File: config.mk
export PLATFORM = ihp-sg13g2
export DESIGN_NAME = writeback_buffer
export DESIGN_NICKNAME = d
export VERILOG_FILES = /design/src/rtl/writeback_buffer.sv
export SDC_FILE = /design/constraint.sdc
export NUM_CORES = 1
export LEC_CHECK = 0
export BUFFER_PORTS_ARGS = -buffer_cell sg13g2_buf_2
export CAP_MARGIN = 20
export CELL_PAD_IN_SITES_DETAIL_PLACEMENT = 1
export CELL_PAD_IN_SITES_GLOBAL_PLACEMENT = 1
export CORE_MARGIN = 30
export CORE_UTILIZATION = 45
export DETAILED_ROUTE_END_ITERATION = 7
export PLACE_DENSITY = 0.84
export SLEW_MARGIN = 20
export SYNTH_ARGS = -nofsm -noshare
export SYNTH_HDL_FRONTEND = slang
export SYNTH_SLANG_ARGS = --single-unit
File: constraint.sdc
create_clock -name clk -period 1.6 [get_ports clk]
set_input_delay 0.16 -clock clk [delete_from_list [all_inputs] [get_ports clk]]
set_output_delay 0.16 -clock clk [all_outputs]
set_load 0.02 [all_outputs]
File: src/rtl/writeback_buffer.sv
// writeback_buffer: in-order result FIFO feeding regfile and HI/LO.
// Ports: in_* lanes (valid/ready), rf_* write ports, hilo_*, fwd_*,
// wb_pc, busy. Define WB_FWD_EN to build the forwarding lookup.
module writeback_buffer #(
  parameter int LANES  = 2,
  parameter int WPORTS = 1,
  parameter int DEPTH  = 4
) (
  input  logic                clk,
  input  logic                resetn,
  input  logic [LANES-1:0]    in_valid,
  output logic                in_ready,
  input  logic [LANES-1:0]    in_regwrite,
  input  logic [5*LANES-1:0]  in_writereg,
  input  logic [32*LANES-1:0] in_result,
  input  logic [LANES-1:0]    in_wen_h,
  input  logic [LANES-1:0]    in_wen_l,
  input  logic [32*LANES-1:0] in_hi,
  input  logic [32*LANES-1:0] in_lo,
  input  logic [32*LANES-1:0] in_pc,
  output logic [WPORTS-1:0]   rf_wen,
  output logic [5*WPORTS-1:0] rf_addr,
  output logic [32*WPORTS-1:0] rf_wd,
  output logic                hilo_wen_h,
  output logic                hilo_wen_l,
  output logic [31:0]         hilo_wd_h,
  output logic [31:0]         hilo_wd_l,
  input  logic [9:0]          fwd_addr,
  output logic [1:0]          fwd_hit,
  output logic [63:0]         fwd_data,
  output logic [31:0]         wb_pc,
  output logic                busy
);

  localparam int PW = (DEPTH > 1) ? $clog2(DEPTH) : 1;
  localparam int CW = $clog2(DEPTH + 1);
  localparam logic [CW-1:0] ONE = CW'(1);
  localparam logic [CW-1:0] LIM = CW'(DEPTH - LANES);

  typedef struct packed {
    logic        regwrite;
    logic [4:0]  writereg;
    logic [31:0] result;
    logic        wen_h;
    logic        wen_l;
    logic [31:0] hi;
    logic [31:0] lo;
    logic [31:0] pc;
  } entry_t;

  entry_t           mem [DEPTH];
  logic [PW-1:0]    head;
  logic [PW-1:0]    tail;
  logic [CW-1:0]    count;
  logic [CW-1:0]    n_push;
  logic [CW-1:0]    n_pop;
  entry_t           lane_e [LANES];
  logic [LANES-1:0] wr_en;
  logic [PW-1:0]    wr_idx [LANES];
  logic [31:0]      last_pc;

  function automatic logic [PW-1:0] wrap(
    input logic [PW-1:0] base,
    input int            off
  );
    return PW'((int'(base) + off) % DEPTH);
  endfunction

  assign in_ready = (count <= LIM);
  assign busy     = (count != '0);

  // Valid lanes are packed into consecutive slots from tail.
  always_comb begin
    n_push = '0;
    wr_en  = '0;
    for (int i = 0; i < LANES; i++) begin
      lane_e[i] = '{
        regwrite: in_regwrite[i],
        writereg: in_writereg[i*5 +: 5],
        result:   in_result[i*32 +: 32],
        wen_h:    in_wen_h[i],
        wen_l:    in_wen_l[i],
        hi:       in_hi[i*32 +: 32],
        lo:       in_lo[i*32 +: 32],
        pc:       in_pc[i*32 +: 32]
      };
      wr_idx[i] = wrap(tail, int'(n_push));
      if (in_ready && in_valid[i]) begin
        wr_en[i] = 1'b1;
        n_push   = n_push + ONE;
      end
    end
  end

  always_ff @(posedge clk) begin
    for (int i = 0; i < LANES; i++) begin
      if (wr_en[i]) begin
        mem[wr_idx[i]] <= lane_e[i];
      end
    end
  end

  // Drain oldest-first; HI/LO has a single port, so a second
  // HI/LO writer ends this cycle's drain (and all younger ones).
  always_comb begin
    entry_t e;
    logic   stop;
    logic   hl_used;
    e          = '0;
    stop       = 1'b0;
    hl_used    = 1'b0;
    n_pop      = '0;
    last_pc    = '0;
    rf_wen     = '0;
    rf_addr    = '0;
    rf_wd      = '0;
    hilo_wen_h = 1'b0;
    hilo_wen_l = 1'b0;
    hilo_wd_h  = '0;
    hilo_wd_l  = '0;
    for (int k = 0; k < WPORTS; k++) begin
      e = mem[wrap(head, k)];
      if (CW'(k) >= count) begin
        stop = 1'b1;
      end else if (hl_used && (e.wen_h || e.wen_l)) begin
        stop = 1'b1;
      end
      if (!stop) begin
        n_pop     = n_pop + ONE;
        last_pc   = e.pc;
        rf_wen[k] = e.regwrite && (e.writereg != 5'd0);
        rf_addr[k*5 +: 5]  = e.writereg;
        rf_wd[k*32 +: 32]  = e.result;
        if (e.wen_h || e.wen_l) begin
          hl_used    = 1'b1;
          hilo_wen_h = e.wen_h;
          hilo_wen_l = e.wen_l;
          hilo_wd_h  = e.wen_h ? e.hi : '0;
          hilo_wd_l  = e.wen_l ? e.lo : '0;
        end
      end
    end
  end

  always_ff @(posedge clk or negedge resetn) begin
    if (!resetn) begin
      head  <= '0;
      tail  <= '0;
      count <= '0;
      wb_pc <= 32'hBFC0_0000;
    end else begin
      head  <= wrap(head, int'(n_pop));
      tail  <= wrap(tail, int'(n_push));
      count <= count + n_push - n_pop;
      if (n_pop != '0) begin
        wb_pc <= last_pc;
      end
    end
  end

`ifdef WB_FWD_EN
  // Scan oldest to youngest so the youngest match wins.
  always_comb begin
    entry_t     f;
    logic [4:0] a;
    f        = '0;
    a        = '0;
    fwd_hit  = '0;
    fwd_data = '0;
    for (int q = 0; q < 2; q++) begin
      a = fwd_addr[q*5 +: 5];
      for (int i = 0; i < DEPTH; i++) begin
        f = mem[wrap(head, i)];
        if (CW'(i) < count && f.regwrite &&
            f.writereg == a && a != 5'd0) begin
          fwd_hit[q]            = 1'b1;
          fwd_data[q*32 +: 32]  = f.result;
        end
      end
    end
  end
`else
  logic unused_fwd;
  assign unused_fwd = ^fwd_addr;
  assign fwd_hit    = '0;
  assign fwd_data   = '0;
`endif

endmodule

# Yosys cells after proc, flatten, opt, wreduce, memory -nomap -nowiden
# Memories as Yosys holds them, arrays and structs flattened.
# Index checks and enable logic that the tools add are counted.
# totals
ff_bits	39
latchBits	0
ram_bits	544
mem_bits_ro	0
out_inout_bits	204
elab_cells	44
memories	1
# mem_list
name	words	width	rd	rd_ports_with_merged_regs	wr	line	source
mem	4	136	1	0	2	51	entry_t mem [DEPTH];
# op_classes
addsub	6
mul	0
div_mod_pow	0
magnitude_cmp	2
n_eq_ne	0
shift	0
muxes	24
bitwise	0
n_reduce_logical	7
# ops
op	count
$mux 32	8
$mux 1	14
$add 2x2->2	3
$reduce_bool 3->1	2
$mux 5	1
$reduce_bool 5->1	1
$add 3x1->3 const B	1
$add 3x3->3	1
$ge 1x3->1 const A	1
$le 3x2->1 const B	1
$logic_and 1x1->1	3
$mux 3	1
$sub 3x3->3	1
$logic_or 1x1->1	1

# Depth between registers and ports, before layout
# Gate-level depths: netlist (run 1).
# depth
word_depth	7
depth_mapped	11
ltp_nobuf	5

# Least setup slack after synthesis (run 1)
# Ideal clock, no wire load.
# synth_timing
path_kind	flip-flop to flip-flop
from	reg count[1]
to	mem mem[1][25] (netlist bit)
arrival_ps	1117
required_time_ps	1478
setup_slack_ps	361
stages_incl_launch_ff	11
n_path_buf	5
path_cell_list	dfrbpq_1 > buf_8 > a21o_1 > buf_8 > inv_4 > nand4_1 > buf_4 > buf_16 > buf_16 > mux2_1 > mux2_1
# synth_rtl
item	line	source
from (decl)	54	logic [CW-1:0] count;
from (signal assigned)	154	count <= count + n_push - n_pop;
to (decl)	51	

# Final worst setup path (run 1)
# layout_timing
from	reg head[0]
to	out rf_wd[10]
# layout_between
elab_chain_cells	2
# layout_rtl
item	line	source
from (decl)	52	logic [PW-1:0] head;
from (signal assigned)	152	head <= wrap(head, int'(n_pop));
$mem_v2 4x136	n/a	
$mux 32	128	if (!stop) begin
to (decl)	23	output logic [32*WPORTS-1:0] rf_wd,
# No other way between the ends.

==> out/qor.yml, run 1 <==
finalWorstPathRequiredPeriod_ns: 1.61
antenna_cells_inserted: 0
timing.hold.worst.start: "in_hi[27]"
tritoncts_clock_tree: "done"
place_hpwl_um: 131000
fraction_of_final_layout_cells_with_drive_strength_greater_than_1_pct: 18.8
critPathCaptureType: "primary output"
fin_util_pct: 56.7
cts_htree_levels: 4
place_congestion: 0.551
max_slew_margin_vs_limit_pct: 88.8
total_metal4_wirelength_after_detailed_routing_um: 6220
timing.final.max_slew_violations: 0
synth_sequential_area_ratio_pct: 43.0
place_ws_ns: -0.0615
port_buffers: 413
clock_sink_count: 583
worstSkewPairLatency_ns: 0.35
grt.total_usage_pct: 11.0
yosys_warnings: 1
pin_count_of_the_biggest_net_entering_global_routing: 17
grt_setup_unrepaired: "true"
timing.final.crit_share_pct: 101
violations: "max-fanout violations, negative setup slack"
drt_drc_violations_left: 0
fin_area_mm2: 0.0830
setup_violations: 2
status: "finished with violations"
multiInputGateArea_mm2: 0.0306
most_frequent_cells_in_the_layout: "sg13g2_dfrbpq_1 (580), sg13g2_mux2_1 (567), sg13g2_tiehi (544)"
maxCapViolations: 0
worst_setup_path_startpoint: "head[0]$_DFF_PN0_"
whs_ns: 0.105
drtIter0Drc: 1927
vdd_ir_drop_max_uv: 15600
number_of_non_filler_instances_in_the_completed_layout: 4639
timing.hold.worst.class: "input pin to flop"
ff2ff_path_depth: 8
grt_remaining_overflow: 0
netlist-cell-type-count: 32
p_leak_nw: 4190
regToRegEndpoint: "mem[0][11]$_DFFE_PP_"
path_class: "flop to primary output"
detail_route.wl_per_cell_um: 38.6
seqCellArea_mm2: 0.0286
hold-path-endpoint: "mem[2][91]$_DFFE_PP_"
ioPinCount: 490
std_cell_rows: 101
final_hold_viol_count: 0
viasPerCell: 6.28
power.density_mw_per_mm2: 991
average_footprint_of_a_synthesized_cell_um2: 20.5
cp.arrival_ns: 1.45
crit_slowest_cell: "sg13g2_dfrbpq_2"
layout_commonest_cell: "sg13g2_dfrbpq_1"
post_synthesis_register_bit_count: 583
grt_pass1_vias: 30700
wl_metal2_um: 98100
worst_slew_pin_slew_ns: 0.281
worst_clock_skew_ns: 0.0181
number_of_max_fanout_violations_in_the_final_report: 1
count_of_placed_standard_cells_including_taps: 4424
floorplan.initialDensity_pct: 45.3
clock_tree.buffer_depth: 3
filler_cells_inserted: 8988
grt_first_pass_wirelength_um: 251000
critical_path.max_stage_delay_ns: 0.21
dr_total_vias: 29100
min_path_cells: 3
netlist_instances: 3233
clkTransAtPathRegs_ns: 0.03
highest_attainable_clock_frequency_mhz: 621
detailed_place.area_mm2: 0.0744
dr.pass1.iters: 5
r2r_setup_slack_ns: 0.06
synth_to_final_area_change_pct: 25.1
die_span_y_um: 444
start_kind: "flop"
tapCellCount: 0
timing.rr.start: "count[0]$_DFF_PN0_"
numCtsBuffers: 90
wl_metal3_um: 74800
syn_area_mm2: 0.0664
die_w_um: 444
clock_tree_root_driver_cell: "sg13g2_buf_16"
final_antenna_net_count: 0
postLayoutSetupSlackWorst_ns: -0.00957
timing.critical_path.cells: "buf_16 -> buf_8 -> buf_16 -> buf_16 -> buf_16 -> mux4_1 -> nor2b_1 -> buf_2"
worstPathRequired_ns: 1.44
layout.nets: 4919
die_outline_area_mm2: 0.197
crit_fanout: 8
detail_route.wirelength_um: 179000
area_of_the_placeable_core_mm2: 0.146
antenna_found_initial: 0
critical-path-top-cell-by-count: "sg13g2_buf_16"
==> worst max-delay path by stage <==
stage | depth (start not counted) | end | slack, ns
detailed placement | 11 | mem[0][100]$_DFFE_PP_ | -0.06
global route | 6 | rf_wen | -0.18
CTS | 6 | rf_wen | -0.06
floorplan | 10 | mem[1][25]$_DFFE_PP_ | 0.36
finish | 8 | rf_wd[10] | -0.01
global placement | 7 | mem[2][12]$_DFFE_PP_ | 0.04
==> metal layers <==
metal,global-route usage (%),part of all wire (%)
Metal5,0,0.015
Metal3,17.1,42
Metal4,0.348,3.5
Metal2,27.6,55
==> flip-flops by register name, summed over array words and instances, names as in the netlist <==
register,count
head,2
wb_pc,32
tail,2
count,3
mem,544
==> cell usage after synthesis <==
| library cell | n | area share (%) |
|---|---|---|
| sg13g2_a21o_1 | 1 | 0.019 |
| sg13g2_a21oi_1 | 10 | 0.14 |
| sg13g2_a21oi_2 | 1 | 0.022 |
| sg13g2_a221oi_1 | 272 | 5.9 |
| sg13g2_and2_1 | 274 | 3.7 |
| sg13g2_and3_1 | 273 | 5.2 |
| sg13g2_buf_1 | 114 | 1.2 |
| sg13g2_buf_16 | 28 | 1.9 |
| sg13g2_buf_2 | 97 | 1.3 |
| sg13g2_buf_4 | 113 | 2.5 |
| sg13g2_buf_8 | 57 | 2.0 |
| sg13g2_dfrbpq_1 | 583 | 43 |
| sg13g2_inv_1 | 285 | 2.3 |
| sg13g2_inv_4 | 1 | 0.016 |
| sg13g2_mux2_1 | 567 | 15 |
| sg13g2_mux4_1 | 136 | 7.8 |
| sg13g2_nand2_1 | 8 | 0.087 |
| sg13g2_nand2b_1 | 2 | 0.027 |
| sg13g2_nand3_1 | 1 | 0.014 |
| sg13g2_nand3b_1 | 1 | 0.019 |
| sg13g2_nand4_1 | 2 | 0.033 |
| sg13g2_nor2_1 | 13 | 0.14 |
| sg13g2_nor2b_1 | 102 | 1.4 |
| sg13g2_nor3_1 | 3 | 0.041 |
| sg13g2_nor4_1 | 1 | 0.016 |
| sg13g2_o21ai_1 | 6 | 0.082 |
| sg13g2_or2_1 | 1 | 0.014 |
| sg13g2_or3_1 | 273 | 5.2 |
| sg13g2_tiehi | 1 | 0.011 |
| sg13g2_tielo | 1 | 0.011 |
| sg13g2_xnor2_1 | 4 | 0.087 |
| sg13g2_xor2_1 | 2 | 0.044 |
==> per-stage QoR <==
stage	power (mW)	setup TNS, ns
global placement	61.7	0
CTS	78.4	-1.23
global route	85.8	-8.93
floorplan	53.8	0
detailed placement	62.8	-0.192
finish	82.3	-0.0187
==> power by group <==
group / internal [mW] / switching [mW] / total (mW)
clock network: 8.80 / 4.72 / 13.5
logic: 20.4 / 15.6 / 36.0
registers: 29.9 / 2.87 / 32.8
total: 59.1 / 23.2 / 82.3
==> cell families (layout without fill, tap and decap cells) <==
| group | Yosys count | count (layout) | share of synthesized area [%] |
|---|---|---|---|
| XOR/XNOR | 6 | 6 | 0.131 |
| multiplexers | 703 | 703 | 23.3 |
| buffers and inverters | 695 | 1493 | 11.3 |
| other | 2 | 610 | 0.0219 |
| AO/OA/AOI/OAI | 290 | 290 | 6.21 |
| AND/OR/NAND/NOR | 954 | 954 | 16.0 |
| flip-flops | 583 | 583 | 43.0 |
==> final cells by class <==
class | instances | share of cell area [%]
multi-input combinational | 1953 | 36.8
timing repair buffer | 1109 | 16.3
tie | 610 | 5.33
inverter | 286 | 1.89
sequential | 583 | 34.4
clock inverter | 1 | 0.00656
clock buffer | 97 | 5.30
==> what timing repair did <==
item,4_1_cts,5_1_grt
setup endpoints to repair,100,248
hold buffers,40,21
pin swaps,2,7
setup buffers,18,40
resized for setup,127,184
gates cloned,0,0
endpoints found under the hold margin,68,27
==> critical path: cells and delay by family (launching register included) <==
kind	cells	cell delay [ns]
buffers and inverters	6	0.56
flip-flops	1	0.21
multiplexers	1	0.21
AND/OR/NAND/NOR	1	0.14
No activity file was read; power rests on OpenSTA's default activity.
==> run 2: changes to the inputs <==
--- a/config.mk
+++ b/config.mk
@@ -9,6 +9,7 @@
 export CAP_MARGIN = 20
 export CELL_PAD_IN_SITES_DETAIL_PLACEMENT = 1
 export CELL_PAD_IN_SITES_GLOBAL_PLACEMENT = 1
+export CORE_ASPECT_RATIO = 0.8
 export CORE_MARGIN = 30
 export CORE_UTILIZATION = 45
 export DETAILED_ROUTE_END_ITERATION = 7
==> run 2 against run 1 <==
Net effect: the flow still finishes with violations (max-fanout violations, negative setup slack); wire length fell by 4.2%; first-iteration DRC count fell by 16%; final area fell by 3.3%; global-route usage fell by 0.12 points; hold slack got worse by 0.0084 ns; largest power group is now registers.
==> out/qor.yml, run 2 (synthesis gave the netlist of run 1 again) <==
port_buffers: 413  # unchanged
count_of_placed_standard_cells_including_taps: 4428  # +0.090%
final_hold_viol_count: 0  # unchanged
tapCellCount: 0  # unchanged
drt_drc_violations_left: 0  # unchanged
critical_path.max_stage_delay_ns: 0.28  # +0.07 ns
clkTransAtPathRegs_ns: 0.03  # about the same
timing.critical_path.cells: "buf_8 -> mux4_1 -> nor4_2 -> nand2b_1 -> and3_2 -> buf_2"
place_hpwl_um: 132000  # +1.1%
finalWorstPathRequiredPeriod_ns: 1.61  # -0.00365 ns
worstPathRequired_ns: 1.44  # about the same
pin_count_of_the_biggest_net_entering_global_routing: 17  # unchanged
grt_setup_unrepaired: "true"
start_kind: "flop"
ff2ff_path_depth: 10  # +2
fin_util_pct: 55.0  # -1.7 points
worst_slew_pin_slew_ns: 0.334  # +0.0531 ns
timing.critical_path.max_delay_family: "simple AND/OR/NAND/NOR gates"
synth_to_final_area_change_pct: 20.9
clock_sink_count: 583  # unchanged
maxCapViolations: 0  # unchanged
layout.nets: 4827  # -1.9%
cts_htree_levels: 4  # unchanged
worst_clock_skew_ns: 0.0126  # -0.00548 ns
crit_slowest_cell: "sg13g2_mux4_1"
most_frequent_cells_in_the_layout: "sg13g2_dfrbpq_1 (580), sg13g2_mux2_1 (567), sg13g2_tiehi (544)"
layout_commonest_cell: "sg13g2_dfrbpq_1"
cp.arrival_ns: 1.45  # about the same
timing.final.crit_share_pct: 100  # -0.23 points
status: "finished with violations"
number_of_max_fanout_violations_in_the_final_report: 1  # unchanged
detail_route.wl_per_cell_um: 37.7  # -2.3%
critPathCaptureType: "primary output"
p_leak_nw: 4270  # +1.9%
area_of_the_placeable_core_mm2: 0.146  # -0.30%
timing.final.max_slew_violations: 0  # unchanged
grt_remaining_overflow: 0  # unchanged
highest_attainable_clock_frequency_mhz: 623  # +0.23%
final_antenna_net_count: 0  # unchanged
number_of_buffer_and_inverter_instances_along_the_worst_setup_path: 2  # -4
setup_violations: 1  # -1
tritoncts_clock_tree: "done"
drtIter0Drc: 1617  # -16%
vdd_ir_drop_max_uv: 15300  # -2.0%
numCtsBuffers: 90  # unchanged
power.density_mw_per_mm2: 979  # -1.3%
worst-path-stages: 6  # -2
detail_route.wirelength_um: 172000  # -4.2%
viasPerCell: 6.22  # -1.0%
worstSkewPairLatency_ns: 0.35  # about the same
timing.hold.worst.class: "input pin to flop"
grt.total_usage_pct: 10.9  # -0.12 points
die_w_um: 489  # +10%
antenna_found_initial: 0  # unchanged
ioPinCount: 490  # unchanged
clock_tree_root_driver_cell: "sg13g2_buf_16"
violations: "max-fanout violations, negative setup slack"
floorplan.initialDensity_pct: 45.5  # +0.13 points
fraction_of_final_layout_cells_with_drive_strength_greater_than_1_pct: 18.2  # -0.57 points
number_of_non_filler_instances_in_the_completed_layout: 4547  # -2.0%
grt_first_pass_wirelength_um: 249000  # -0.94%
postLayoutSetupSlackWorst_ns: -0.00592  # +0.00365 ns
antenna_cells_inserted: 0  # unchanged
dr_total_vias: 28300  # -3.0%
place_ws_ns: -0.129  # -0.0675 ns
path_class: "flop to primary output"
grt_pass1_vias: 30700  # -0.17%
clock_tree.buffer_depth: 3  # unchanged
die_span_y_um: 404  # -9.1%
std_cell_rows: 90  # -11%
die_outline_area_mm2: 0.197  # +0.15%
place_congestion: 0.544  # -1.4%
largest_register_ffs: 544  # unchanged
dr.pass1.iters: 5  # unchanged
max_slew_margin_vs_limit_pct: 86.7  # -2.1 points
min_path_cells: 3  # unchanged
crit_fanout: 7  # -1
filler_cells_inserted: 9097  # +1.2%
p_total_mw: 78.6  # -4.5%
-- run 2: cell types whose count changed in the layout (fill, tap and decap cells not counted), moves of 2 or more --
cell / delta
sg13g2_nor3_2: +2
sg13g2_buf_4: -3
sg13g2_nor3_1: -2
sg13g2_buf_8: -52
sg13g2_dlygate4sd3_1: -58
sg13g2_buf_1: -25
sg13g2_nor2b_1: +39
sg13g2_buf_2: +64
sg13g2_nor2b_2: -39
sg13g2_buf_16: -18
-- run 2: worst register-to-register path: stages (launching register included) --
cell and delay, ns:
sg13g2_dfrbpq_1 0.23, sg13g2_or2_1 0.15, sg13g2_o21ai_1 0.14, sg13g2_buf_1 0.14, sg13g2_buf_8 0.11, sg13g2_buf_8 0.09, sg13g2_buf_2 0.08, sg13g2_buf_1 0.15
sg13g2_buf_1 0.12, sg13g2_a221oi_1 0.10, sg13g2_or3_1 0.15
-- run 2: final timing paths --
| path | from | to | slack (ns) |
|---|---|---|---|
| max | head[0]$_DFF_PN0_ | rf_wen | -0.006 |
| min | in_pc[7] | mem[0][7]$_DFFE_PP_ | 0.1 |
| max reg2reg | tail[0]$_DFF_PN0_ | mem[0][104]$_DFFE_PP_ | 0.04 |
| min reg2reg | wb_pc[31]$_DFFE_PN1N_ | wb_pc[31]$_DFFE_PN1N_ | 0.31 |
| max in group asynchronous | resetn | head[0]$_DFF_PN0_ | 0.66 |
| min in group asynchronous | resetn | wb_pc[0]$_DFFE_PN0N_ | 0.38 |
-- run 2: final cells by class --
type	instances	area, µm²	area share (%)
clock inverter	1	5.44	0.00678
clock buffer	97	4400	5.48
tie	610	4430	5.51
sequential	583	28600	35.6
timing repair buffer	1017	10900	13.5
inverter	286	1570	1.95
multi-input combinational	1953	30400	37.9
-- run 2: where the power goes --
group | total, mW | switching, mW | internal [mW]
clock | 13.5 | 4.68 | 8.80
combinational | 32.4 | 14.7 | 17.6
sequential | 32.7 | 2.80 | 29.9
-- run 2: per-layer routing --
layer | share of wire [%] | routed length, µm | track usage, %
Metal5 | 0.0099 | 17 | 0
Metal2 | 53 | 91800 | 26.5
Metal3 | 44 | 75900 | 17.6
Metal4 | 2.2 | 3840 | 0.164
-- run 2: per-stage QoR --
step | hold WS (ns) | area (µm²) | setup TNS [ns]
floorplan | 0.257 | 70800 | 0
global placement | 0.294 | 74400 | -1.57
detailed placement | 0.298 | 74400 | -3.99
CTS | 0.000301 | 79400 | -2.69
global route | 0.0192 | 80300 | -4.47
finish | 0.0968 | 80300 | -0.00592
-- run 2: timing repair --
| action | 4_1_cts | 5_1_grt |
|---|---|---|
| gates cloned | 0 | 0 |
| hold endpoints to repair | 6 | 0 |
| gates resized for setup | 92 | 108 |
| hold buffers | 3 | 0 |
| setup buffers | 6 | 12 |
| pin swaps | 2 | 3 |
| endpoints found under the setup margin | 170 | 281 |
